File: src/rtl/cereal_rx.sv
// cereal_rx: 8N1 serial receiver with 2-flop input synchronizer, mid-bit
// sampling FSM, small first-word-fall-through FIFO and frame/overrun flags.
module cereal_rx #(
   parameter int unsigned CLKS_PER_BIT = 5208,
   parameter int unsigned DEPTH        = 4,
   parameter int unsigned AW           = 2
) (
   input  logic       sysclk,
   input  logic       rst_n,
   input  logic       rxd,
   input  logic       rd_en,
   input  logic       clr_err,
   output logic [7:0] rd_data,
   output logic       empty,
   output logic       full,
   output logic       busy,
   output logic       frame_err,
   output logic       overrun
);

   localparam int unsigned CW   = $clog2(CLKS_PER_BIT);
   localparam int unsigned CNTW = AW + 1;
   localparam logic [CW-1:0]   HALF_M1   = CW'(CLKS_PER_BIT / 2 - 1);
   localparam logic [CW-1:0]   FULL_M1   = CW'(CLKS_PER_BIT - 1);
   localparam logic [CNTW-1:0] DEPTH_CNT = CNTW'(DEPTH);

   typedef enum logic [2:0] {
      S_IDLE,
      S_START,
      S_DATA,
      S_STOP,
      S_WAITHI
   } state_t;

   logic            r_sync1;
   logic            r_rx_s;
   state_t          r_state;
   logic [CW-1:0]   r_cnt;
   logic [2:0]      r_bitcnt;
   logic [7:0]      r_shreg;
   logic            r_busy;
   logic            r_frame_err;
   logic            r_overrun;
   logic [7:0]      r_mem [DEPTH];
   logic [AW-1:0]   r_wr_ptr;
   logic [AW-1:0]   r_rd_ptr;
   logic [CNTW-1:0] r_count;
   logic            r_empty;
   logic            r_full;
   logic [7:0]      r_rd_data;

   state_t          w_state_n;
   logic [CW-1:0]   w_cnt_n;
   logic [2:0]      w_bitcnt_n;
   logic [7:0]      w_shreg_n;
   logic            w_push;
   logic            w_ferr;
   logic            w_pop;
   logic            w_wr;
   logic            w_ovf;
   logic [AW-1:0]   w_rd_ptr_n;
   logic [CNTW-1:0] w_count_n;
   logic [7:0]      w_head_n;

   // Two-flop synchronizer; the line idles high, so reset to 1.
   always_ff @(posedge sysclk or negedge rst_n) begin
      if (!rst_n) begin
         r_sync1 <= 1'b1;
         r_rx_s  <= 1'b1;
      end else begin
         r_sync1 <= rxd;
         r_rx_s  <= r_sync1;
      end
   end

   // Receiver state, counters, shift register and status flags.
   always_ff @(posedge sysclk or negedge rst_n) begin
      if (!rst_n) begin
         r_state     <= S_IDLE;
         r_cnt       <= '0;
         r_bitcnt    <= '0;
         r_shreg     <= '0;
         r_busy      <= 1'b0;
         r_frame_err <= 1'b0;
      end else begin
         r_state     <= w_state_n;
         r_cnt       <= w_cnt_n;
         r_bitcnt    <= w_bitcnt_n;
         r_shreg     <= w_shreg_n;
         r_busy      <= (w_state_n != S_IDLE);
         r_frame_err <= w_ferr;
      end
   end

   // Next-state logic: start bit checked at half-bit, data/stop at bit end.
   always_comb begin
      w_state_n  = r_state;
      w_cnt_n    = r_cnt;
      w_bitcnt_n = r_bitcnt;
      w_shreg_n  = r_shreg;
      w_push     = 1'b0;
      w_ferr     = 1'b0;
      unique case (r_state)
         S_IDLE: begin
            w_cnt_n    = '0;
            w_bitcnt_n = '0;
            if (!r_rx_s) w_state_n = S_START;
         end
         S_START: begin
            if (r_cnt == HALF_M1) begin
               w_cnt_n   = '0;
               w_state_n = r_rx_s ? S_IDLE : S_DATA;
            end else begin
               w_cnt_n = r_cnt + CW'(1);
            end
         end
         S_DATA: begin
            if (r_cnt == FULL_M1) begin
               w_cnt_n   = '0;
               w_shreg_n = {r_rx_s, r_shreg[7:1]};
               if (r_bitcnt == 3'd7) begin
                  w_bitcnt_n = '0;
                  w_state_n  = S_STOP;
               end else begin
                  w_bitcnt_n = r_bitcnt + 3'd1;
               end
            end else begin
               w_cnt_n = r_cnt + CW'(1);
            end
         end
         S_STOP: begin
            if (r_cnt == FULL_M1) begin
               w_cnt_n = '0;
               if (r_rx_s) begin
                  w_push    = 1'b1;
                  w_state_n = S_IDLE;
               end else begin
                  w_ferr    = 1'b1;
                  w_state_n = S_WAITHI;
               end
            end else begin
               w_cnt_n = r_cnt + CW'(1);
            end
         end
         S_WAITHI: begin
            w_cnt_n = '0;
            if (r_rx_s) w_state_n = S_IDLE;
         end
         default: begin
            w_state_n = S_IDLE;
            w_cnt_n   = '0;
         end
      endcase
   end

   // FIFO control: pop ignored when empty, push allowed into a full FIFO only alongside a pop.
   always_comb begin
      w_pop      = rd_en && !r_empty;
      w_wr       = w_push && (!r_full || w_pop);
      w_ovf      = w_push && r_full && !rd_en;
      w_rd_ptr_n = w_pop ? (r_rd_ptr + AW'(1)) : r_rd_ptr;
      w_count_n  = r_count + CNTW'(w_wr) - CNTW'(w_pop);
      w_head_n   = (w_wr && (w_rd_ptr_n == r_wr_ptr)) ? r_shreg : r_mem[w_rd_ptr_n];
   end

   // FIFO storage; contents are don't-care until written.
   always_ff @(posedge sysclk) begin
      if (w_wr) r_mem[r_wr_ptr] <= r_shreg;
   end

   // FIFO pointers, occupancy flags and registered head word.
   always_ff @(posedge sysclk or negedge rst_n) begin
      if (!rst_n) begin
         r_wr_ptr  <= '0;
         r_rd_ptr  <= '0;
         r_count   <= '0;
         r_empty   <= 1'b1;
         r_full    <= 1'b0;
         r_rd_data <= 8'h00;
      end else begin
         if (w_wr) r_wr_ptr <= r_wr_ptr + AW'(1);
         r_rd_ptr  <= w_rd_ptr_n;
         r_count   <= w_count_n;
         r_empty   <= (w_count_n == '0);
         r_full    <= (w_count_n == DEPTH_CNT);
         r_rd_data <= w_head_n;
      end
   end

   // Sticky overrun; a new drop beats a simultaneous clear.
   always_ff @(posedge sysclk or negedge rst_n) begin
      if (!rst_n)       r_overrun <= 1'b0;
      else if (w_ovf)   r_overrun <= 1'b1;
      else if (clr_err) r_overrun <= 1'b0;
   end

   assign rd_data   = r_rd_data;
   assign empty     = r_empty;
   assign full      = r_full;
   assign busy      = r_busy;
   assign frame_err = r_frame_err;
   assign overrun   = r_overrun;

endmodule
File: config.mk
export PLATFORM = ihp-sg13g2
export DESIGN_NAME = cereal_rx
export DESIGN_NICKNAME = d
export VERILOG_FILES = /design/src/rtl/cereal_rx.sv
export SDC_FILE = /design/constraint.sdc
export NUM_CORES = 1
export LEC_CHECK = 0
export BUFFER_PORTS_ARGS = -buffer_cell sg13g2_buf_2
export CAP_MARGIN = 30
export CORE_ASPECT_RATIO = 0.6
export CORE_MARGIN = 20
export CORE_UTILIZATION = 50
export DETAILED_ROUTE_END_ITERATION = 12
export PLACE_DENSITY_LB_ADDON = 0.1
export SKIP_CTS_REPAIR_TIMING = 1
export SLEW_MARGIN = 0
export SYNTH_ARGS = -nofsm -noshare
export SYNTH_HDL_FRONTEND = slang
export SYNTH_SLANG_ARGS = --single-unit
File: constraint.sdc
create_clock -name sysclk -period 1.2 [get_ports sysclk]
set_input_delay 0.06 -clock sysclk [delete_from_list [all_inputs] [get_ports sysclk]]
set_output_delay 0.06 -clock sysclk [all_outputs]
set_load 0.02 [all_outputs]
==> impl_metrics.env, run 1 <==
export IMPL_status="finished, violations left"
export IMPL_violations="max-fanout violations, negative setup slack"
export IMPL_cp_slowest_stage_delay_ps=210
export IMPL_startpoint_type="flop"
export IMPL_io_pins=18
export IMPL_cap_violations=0
export IMPL_ctsHtreeMaxLevel=4
export IMPL_avgSynthCellArea_sq_um=18.4
export IMPL_worst_ep_arrival_time_ps=1430
export IMPL_fin_cells=549
export IMPL_die_area_sq_um=27400
export IMPL_power_share_sequential_pct=48.3
export IMPL_via_per_inst=5.90
export IMPL_antenna_cells=0
export IMPL_drt_metal2_wl_mm=5.97
export IMPL_hold_viol_final=0
export IMPL_syn_inst=422
export IMPL_antenna_found_initial=0
export IMPL_crit_required_ps=1370
export IMPL_crit_buf_inv=2
export IMPL_path_clk_slew_ps=30
export IMPL_drv_slew=0
export IMPL_antenna_left=0
export IMPL_setup_viol=40
export IMPL_critPathTopFamily="simple AND/OR/NAND/NOR gates"
export IMPL_dr_wl_metal3_mm=7.19
export IMPL_cts_tree="built"
export IMPL_cts_sink_count=81
export IMPL_firstDrtPassIters=4
export IMPL_combPwrFrac_pct=18.5
export IMPL_rsz0062_at_grt="yes"
export IMPL_final_layout_size_suffix_gt1_share_pct=14.0
export IMPL_yosysWarnings=1
export IMPL_vias=3239
export IMPL_fin_nets=541
export IMPL_drt_iter0_drc=143
export IMPL_worstMarginPinSlew_ps=224
export IMPL_totalWireLength_mm=13.4
export IMPL_place_area_sq_um=8410
export IMPL_seq_area_frac_synth_pct=51.2
export IMPL_fin_util_pct=64.9
export IMPL_worstSetupPathType="reg -> reg"
export IMPL_rows=24
export IMPL_finalClockSkew_ps=5.02
export IMPL_synth_cell_types=30
export IMPL_synth_area_sq_um=7750
export IMPL_crit_chain="nand3b_1 > buf_4 > nor4_2 > and3_2 > nand3b_1 > buf_4 > mux2_1"
export IMPL_grt_max_degree=17
export IMPL_clock_latency_ps=300
export IMPL_leakagePower_nw=387
export IMPL_fmax_mhz=796
export IMPL_port_buffers=17
export IMPL_cpMaxStageDelayCell="and3_2"
export IMPL_drc=0
export IMPL_grt_util_all_layers_pct=7.00
export IMPL_numCtsBuffers=17
export IMPL_fin_setup_tns_ps=-1030
export IMPL_dp_cells=507
export IMPL_power_switching_mw=1.92
export IMPL_powerDensity_nw_per_um2=936
export IMPL_hpwlAfterDp_mm=9.85
export IMPL_period_minus_slack_ps=1260
export IMPL_power_frac_clock_pct=33.2
export IMPL_dieHeight_microns=136
export IMPL_setup_ws_ps=-55.5
export IMPL_p_int_mw=6.91
export IMPL_max_slew_margin_rel_pct=91.1
export IMPL_routed_wl_metal4_microns=162
export IMPL_grt_pass1_wl_mm=21.4
export IMPL_die_x_microns=201
export IMPL_min_period_over_period_pct=105
export IMPL_core_area_sq_um=14500
export IMPL_cp_max_fo=6
export IMPL_gp_congestion=0.465
export IMPL_end_kind="flop"
export IMPL_nWellTaps=0
export IMPL_start_util_pct=53.3
export IMPL_power_mw=8.83
export IMPL_postLayoutCellArea_sq_um=9430
export IMPL_cts_buffer_depth=2
export IMPL_ir_worst_vdd_mv=10.2
export IMPL_syn_to_final_growth_pct=21.8
export IMPL_drv_fanout=1
export IMPL_grt_pass1_vias=3447
export IMPL_root_buffer="buf_8"
export IMPL_pre_cts_ws_ps=-125
export IMPL_hp_class="in -> async"
export IMPL_swShare_pct=21.8
export IMPL_synthFlopType="dfrbpq_1"
export IMPL_whs_ps=14.5
export IMPL_ys_ff_latch=81
export IMPL_wire_per_inst_microns=24.3
export IMPL_globalRouteOverflowTotal=0
-- state kept, by name, summed over array words and instances (netlist names) --
name,cells
r_mem,32
r_cnt,13
r_shreg,8
rd_data,8
r_bitcnt,3
r_count,3
r_state,3
r_rd_ptr,2
r_wr_ptr,2
busy,1
empty,1
frame_err,1
full,1
overrun,1
r_rx_s,1
r_sync1,1
-- layout by cell type, fill, tap and decap left out, drive strengths merged, types with 12 or more instances in the layout --
cell / Yosys / final
buf: 42 / 121
dfrbpq: 81 / 81
mux2: 57 / 57
nor2: 52 / 52
tiehi: 1 / 32
inv: 16 / 31
nand3: 20 / 20
nand2: 14 / 14
nor3: 14 / 14
a21o: 13 / 13
or2: 12 / 12
-- metal layers --
metal | part of all wire [%] | GRT usage [%] | vias to the layer above
Metal5 | 0.25 | 0 | -
Metal1 | - | - | 1722
Metal3 | 54 | 13.6 | 44
Metal2 | 45 | 14.4 | 1469
Metal4 | 1.2 | 0 | 4
-- power by group through the flow --
| stage | Combinational (mW) | Sequential (mW) | Clock [mW] |
|---|---|---|---|
| global route | 1.80 | 4.29 | 3.09 |
| global placement | 1.57 | 4.29 | 0 |
| detailed placement | 1.59 | 4.29 | 0 |
| floorplan | 1.12 | 4.27 | 0 |
| CTS | 1.60 | 4.26 | 2.98 |
| finish | 1.63 | 4.27 | 2.93 |
-- worst paths after layout --
path                                      startpoint              endpoint  slack [ps]  cells after the start
worst max-delay path            r_state[2]$_DFF_PN0_  rd_data[2]$_DFF_PN0_         -60                      7
worst min-delay path                           rst_n   r_cnt[12]$_DFF_PN0_          10                      1
worst max register to register  r_state[2]$_DFF_PN0_  rd_data[2]$_DFF_PN0_         -60                      7
worst min register to register     r_sync1$_DFF_PN1_      r_rx_s$_DFF_PN1_         200                      0
max in group asynchronous                      rst_n        full$_DFF_PN0_         800                      3
min in group sysclk                            rd_en   overrun$_DFFE_PN0P_          20                      4
-- final cells by class --
class	count	area [sq um]
clock inverter	15	81.6
sequential	81	3980
fill	694	5110
tie	32	232
timing repair buffer	106	953
multi-input combinational	282	3350
inverter	16	87.1
clock buffer	17	749
-- Yosys cell counts, drive strengths merged, types with 6 or more instances --
cell / count / share of area (%)
or3: 8 / 1.3
nor4: 6 / 0.98
buf: 42 / 5.3
nand2b: 8 / 0.94
a22oi: 11 / 1.5
nor3: 14 / 1.6
nand3: 20 / 2.3
inv: 16 / 1.1
xor2: 8 / 1.5
xnor2: 11 / 2.1
o21ai: 9 / 1.1
or2: 12 / 1.4
dfrbpq: 81 / 51
nand4: 11 / 1.5
mux2: 57 / 13
a21o: 13 / 2.1
nor2: 52 / 4.9
nand2: 14 / 1.3
-- kinds of logic (layout without fill, tap and decap cells) --
family	count (synthesis)	count (layout)	synth area share, %
compound gates	40	40	5.69
xor+xnor	19	19	3.56
other cells	1	32	0.0937
buf+inv	58	154	6.47
simple gates	166	166	19.6
flops	81	81	51.2
mux	57	57	13.4
No activity file was read; power rests on OpenSTA's default activity.
==> run 2, diff against run 1 <==
==> constraint.sdc (replaced) <==
create_clock -name sysclk -period 1.3 [get_ports sysclk]
set_input_delay 0.065 -clock sysclk [delete_from_list [all_inputs] [get_ports sysclk]]
set_output_delay 0.065 -clock sysclk [all_outputs]
set_load 0.02 [all_outputs]
==> run 2 against run 1 <==
Net effect: sequential share of layout area is 1.0 points higher; largest cell class unchanged; worst setup slack better by 90 ps; final area is 2.4% lower; clock skew is 1.8 ps higher; critical path depth is 1 lower; clock power is 7.5% lower; first-iteration DRC count is 1.4% lower; via count is 1.5% lower; the flow finishes with violations (max-fanout violations).
==> impl_metrics.env, run 2 (synthesized netlist as in run 1, its figures left out) <==
export IMPL_gp_congestion=0.459
export IMPL_syn_to_final_growth_pct=18.8
export IMPL_cp_max_fo=4
export IMPL_path_clk_slew_ps=30
export IMPL_hp_class="in -> async"
export IMPL_final_layout_size_suffix_gt1_share_pct=12.1
export IMPL_wire_per_inst_microns=25.7
export IMPL_antenna_left=0
export IMPL_setup_ws_ps=34.1
export IMPL_core_area_sq_um=14500
export IMPL_fin_nets=523
export IMPL_violations="max-fanout violations"
export IMPL_path_common_cell="nand4_1"
export IMPL_startpoint="r_cnt[3]$_DFF_PN0_"
export IMPL_drt_metal2_wl_mm=6.43
export IMPL_firstDrtPassIters=4
export IMPL_nWellTaps=0
export IMPL_crit_cells=6
export IMPL_rows=24
export IMPL_end_kind="flop"
export IMPL_start_util_pct=53.3
export IMPL_crit_chain="nand4_1 > buf_4 > nor4_2 > a21oi_1 > a22oi_1 > nand4_1"
export IMPL_dr_wl_metal3_mm=6.75
export IMPL_critPathTopFamily="simple AND/OR/NAND/NOR gates"
export IMPL_grt_util_all_layers_pct=6.93
export IMPL_crit_required_ps=1450
export IMPL_power_switching_mw=1.77
export IMPL_whs_ps=20.3
export IMPL_setup_viol=0
export IMPL_fmax_mhz=790
export IMPL_numCtsBuffers=17
export IMPL_p_int_mw=6.31
export IMPL_combPwrFrac_pct=17.9
export IMPL_ir_worst_vdd_mv=11.3
export IMPL_grt_pass1_vias=3349
export IMPL_power_share_sequential_pct=48.6
export IMPL_status="finished, violations left"
export IMPL_max_slew_margin_rel_pct=90.5
export IMPL_leakagePower_nw=395
export IMPL_min_period_over_period_pct=97.4
export IMPL_port_buffers=17
export IMPL_totalWireLength_mm=13.7
export IMPL_drt_iter0_drc=141
export IMPL_swShare_pct=21.9
export IMPL_period_minus_slack_ps=1270
export IMPL_cap_violations=0
export IMPL_r2r_cells=6
export IMPL_hpwlAfterDp_mm=10.2
export IMPL_clock_latency_ps=290
export IMPL_dieHeight_microns=136
export IMPL_globalRouteOverflowTotal=0
export IMPL_rsz0062_at_grt="yes"
export IMPL_routed_wl_metal4_microns=417
export IMPL_grt_pass1_wl_mm=21.0
export IMPL_drc=0
export IMPL_via_per_inst=6.01
export IMPL_power_frac_clock_pct=33.5
export IMPL_pre_cts_ws_ps=-159
export IMPL_cp_slowest_stage_delay_ps=210
export IMPL_finalClockSkew_ps=6.79
export IMPL_vias=3190
export IMPL_final_cell_mix="dfrbpq_1 (80), mux2_1 (57), nor2_1 (50), buf_1 (50), tiehi (32)"
export IMPL_worstMarginPinSlew_ps=237
export IMPL_largest_register_ffs=32
export IMPL_cts_buffer_depth=2
export IMPL_ctsHtreeMaxLevel=4
export IMPL_antenna_found_initial=0
export IMPL_multi_input_area_sq_um=3310
export IMPL_die_area_sq_um=27400
export IMPL_root_buffer="buf_8"
export IMPL_seq_area_sq_um=3970
export IMPL_drv_fanout=1
export IMPL_crit_buf_inv=1
export IMPL_hold_viol_final=0
export IMPL_reg_largest_list="r_mem x32, r_cnt x13"
export IMPL_startpoint_type="flop"
export IMPL_grt_max_degree=17
export IMPL_top_register="r_mem"
export IMPL_cpMaxStageDelayCell="dfrbpq_1"
export IMPL_powerDensity_nw_per_um2=878
export IMPL_worst_ep_arrival_time_ps=1410
export IMPL_nFillCells=716
export IMPL_worstSetupPathType="reg -> reg"
export IMPL_layout_commonest_cell="dfrbpq_1"
export IMPL_antenna_cells=0
export IMPL_io_pins=18
export IMPL_die_x_microns=201
export IMPL_cts_tree="built"
export IMPL_reg2reg_from="r_cnt[3]$_DFF_PN0_"
export IMPL_drv_slew=0
export IMPL_cts_sink_count=81
## run 2: cell types whose count changed in the layout (fill, tap and decap cells not counted), sizes merged
cell / previous run / this run
buf: 121 / 103
## run 2: area by class of cell
type	count	area share (%)
repair buffers	88	8.36
multi-input cells	282	36.0
clock inverters	15	0.887
inverters	16	0.946
flip-flops and latches	81	43.1
clock buffers	17	8.14
tie cells	32	2.52
## run 2: power groups by stage
| stage | Sequential [mW] | Clock [mW] | Combinational [mW] |
|---|---|---|---|
| 2_1_floorplan | 3.94 | 0 | 1.03 |
| 3_3_place_gp | 3.95 | 0 | 1.36 |
| 3_5_place_dp | 3.96 | 0 | 1.41 |
| 4_1_cts | 3.93 | 2.74 | 1.42 |
| 5_1_grt | 3.95 | 2.84 | 1.59 |
| 6_report | 3.93 | 2.71 | 1.44 |
## run 2: final timing paths
check | endpoint | slack (ps)
min reg2reg | r_rx_s$_DFF_PN1_ | 190
min in group sysclk | overrun$_DFFE_PN0P_ | 20
min | frame_err$_DFF_PN0_ | 20
max in group asynchronous | rd_data[4]$_DFF_PN0_ | 900
max | busy$_DFF_PN0_ | 30
max reg2reg | busy$_DFF_PN0_ | 30
## run 2: per-stage QoR
step                cells  utilization (%)  setup TNS, ps  cell area, sq um  power [mW]
global route          531             63.3           -253              9200        8.38
global placement      490             56.5           -668              8220        5.31
detailed placement    490             56.5           -694              8220        5.37
finish                531             63.3              0              9200        8.08
floorplan             453                -          -51.9              7970        4.97
CTS                   522             62.3          -1160              9060        8.09
## run 2: metal layers
metal,vias up,part of all wire (%),global-route usage (%)
Metal5,-,0.37,0
Metal4,4,3.1,0
Metal3,71,49,12.6
Metal2,1429,47,15.4
Metal1,1686,-,-
==> run 3, diff against run 2 <==
--- a/config.mk
+++ b/config.mk
@@ -11,8 +11,8 @@
 export CORE_MARGIN = 20
 export CORE_UTILIZATION = 50
 export DETAILED_ROUTE_END_ITERATION = 12
+export GPL_TIMING_DRIVEN = 0
 export PLACE_DENSITY_LB_ADDON = 0.1
-export SKIP_CTS_REPAIR_TIMING = 1
 export SLEW_MARGIN = 0
 export SYNTH_ARGS = -nofsm -noshare
 export SYNTH_HDL_FRONTEND = slang
==> run 3 against run 2 <==
Net effect: the run ends with max-fanout violations, negative setup slack unresolved; sequential cell count stayed put; critical path type unchanged; critical endpoint is now rd_data[3]$_DFF_PN0_; power is 2.1% higher; non-clock buffer count is 12 higher; wire length is 9.6% higher; global-route usage is 0.71 points higher; register-to-register slack worse by 120 ps; largest power group unchanged.
==> impl_metrics.env, run 3 (synthesized netlist as in run 1, its figures left out) <==
export IMPL_cts_tree="built"
export IMPL_cp_max_fo=8
export IMPL_drv_fanout=1
export IMPL_crit_required_ps=1470
export IMPL_hp_start="rd_en"
export IMPL_worst_ep_arrival_time_ps=1560
export IMPL_root_buffer="buf_8"
export IMPL_place_area_sq_um=8270
export IMPL_worstMarginPinSlew_ps=276
export IMPL_antenna_found_initial=0
export IMPL_whs_path_depth=4
export IMPL_reg_largest_list="r_mem x32, r_cnt x13"
export IMPL_grt_max_degree=17
export IMPL_postLayoutCellArea_sq_um=9450
export IMPL_ctsHtreeMaxLevel=4
export IMPL_worstHoldEndpoint="overrun$_DFFE_PN0P_"
export IMPL_setup_viol=40
export IMPL_port_buffers=17
export IMPL_io_pins=18
export IMPL_min_period_over_period_pct=107
export IMPL_nWellTaps=0
export IMPL_grt_util_all_layers_pct=7.64
export IMPL_drv_slew=0
export IMPL_fin_nets=535
export IMPL_reg2reg_from="r_cnt[2]$_DFF_PN0_"
export IMPL_drc=0
export IMPL_dieHeight_microns=136
export IMPL_finalClockSkew_ps=5.16
export IMPL_die_area_sq_um=27400
export IMPL_violations="max-fanout violations, negative setup slack"
export IMPL_globalRouteOverflowTotal=0
export IMPL_r2r_cells=8
export IMPL_antenna_cells=0
export IMPL_setup_ws_ps=-86.6
export IMPL_layout_commonest_cell="dfrbpq_1"
export IMPL_grt_pass1_vias=3468
export IMPL_largest_register_ffs=32
export IMPL_status="finished, violations left"
export IMPL_clock_latency_ps=300
export IMPL_end_kind="flop"
export IMPL_worstSetupPathType="reg -> reg"
export IMPL_die_x_microns=201
export IMPL_rsz0062_at_grt="yes"
export IMPL_hpwlAfterDp_mm=10.8
export IMPL_rows=24
export IMPL_syn_to_final_growth_pct=22.0
export IMPL_via_per_inst=6.12
export IMPL_vias=3324
export IMPL_grt_pass1_wl_mm=23.2
export IMPL_top_register="r_mem"
export IMPL_powerDensity_nw_per_um2=873
export IMPL_path_clk_slew_ps=30
export IMPL_nFillCells=695
export IMPL_drt_iter0_drc=181
export IMPL_hp_class="in -> reg"
export IMPL_pre_cts_ws_ps=-388
export IMPL_wire_per_inst_microns=27.6
export IMPL_leakagePower_nw=387
export IMPL_fin_util_pct=65.0
export IMPL_max_slew_margin_rel_pct=89.0
export IMPL_hold_viol_final=0
export IMPL_start_util_pct=53.3
export IMPL_final_cell_mix="dfrbpq_1 (77), buf_1 (58), mux2_1 (57)"
export IMPL_rrSetupSlack_ps=-90
export IMPL_cts_sink_count=81
export IMPL_totalWireLength_mm=15.0
export IMPL_cts_buffer_depth=2
export IMPL_cap_violations=0
export IMPL_antenna_left=0
export IMPL_fmax_mhz=721
export IMPL_numCtsBuffers=17
export IMPL_core_area_sq_um=14500
export IMPL_r2r_end="rd_data[3]$_DFF_PN0_"
export IMPL_startpoint_type="flop"
export IMPL_gp_congestion=0.464
export IMPL_firstDrtPassIters=4
export IMPL_period_minus_slack_ps=1390
export IMPL_final_layout_size_suffix_gt1_share_pct=14.2
export IMPL_ir_worst_vdd_mv=33.8
[run 3: changes by cell type in the layout (fill, tap and decap cells not counted), moves of 4 or more]
cell,before,now
buf_2,29,22
buf_8,2,9
buf_1,50,58
buf_4,6,10
[run 3: metrics by stage]
stage | power (mW) | instances | TNS [ps] | hold slack (ps)
2_1_floorplan | 4.97 | 453 | -51.9 | 116
3_3_place_gp | 5.33 | 470 | -9120 | 179
3_5_place_dp | 5.47 | 490 | -19000 | 180
4_1_cts | 8.25 | 531 | -992 | 2.23
5_1_grt | 8.52 | 543 | -4410 | 15.7
6_report | 8.25 | 543 | -2290 | 10.4
[run 3: power by group]
group | switching, mW | internal, mW
Clock | 0.831 | 1.87
Combinational | 0.920 | 0.750
Sequential | 0.103 | 3.77
Total | 1.85 | 6.40
[run 3: area by class of cell]
class	count	area [sq um]	share of cell area [%]
buffer	36	385	4.07
clock buffer	17	749	7.93
clock inverter	15	81.6	0.864
inverter	16	87.1	0.921
multi-input combinational	282	3340	35.3
sequential	81	3980	42.1
tie	32	232	2.46
timing repair buffer	64	602	6.37
[run 3: repair_timing]
item / CTS / global route
hold endpoints to repair: 2 / 0
pin swaps: 7 / 8
setup buffers: 10 / 16
setup endpoints to repair: 60 / 62
hold buffers: 2 / 0
resized for setup: 28 / 13
[run 3: worst max path at each step]
stage,slack (ps),from,end,depth (start not counted)
after floorplan,-4,r_cnt[2]$_DFF_PN0_,r_mem[3][0]$_DFFE_PP_,8
after global placement,-210,r_cnt[2]$_DFF_PN0_,r_mem[3][4]$_DFFE_PP_,8
after detailed placement,-390,r_state[1]$_DFF_PN0_,rd_data[3]$_DFF_PN0_,9
after CTS,-70,r_cnt[2]$_DFF_PN0_,rd_data[3]$_DFF_PN0_,8
after global routing,-150,r_state[1]$_DFF_PN0_,rd_data[1]$_DFF_PN0_,8
final,-90,r_cnt[2]$_DFF_PN0_,rd_data[3]$_DFF_PN0_,8
[run 3: critical path: stages, from the launching register on]
cell and delay (ps):
dfrbpq_2 190, buf_8 70, nand3_1 160, nor4_2 180
and3_1 180, buf_8 90, nand3b_1 130, buf_8 130
mux2_1 140
[run 3: routing by layer]
metal	up-vias	wire length (microns)	global-route usage [%]
Metal5	-	13	0
Metal4	3	443	0.353
Metal3	91	7380	13.7
Metal2	1522	7130	16.9
Metal1	1708	-	-
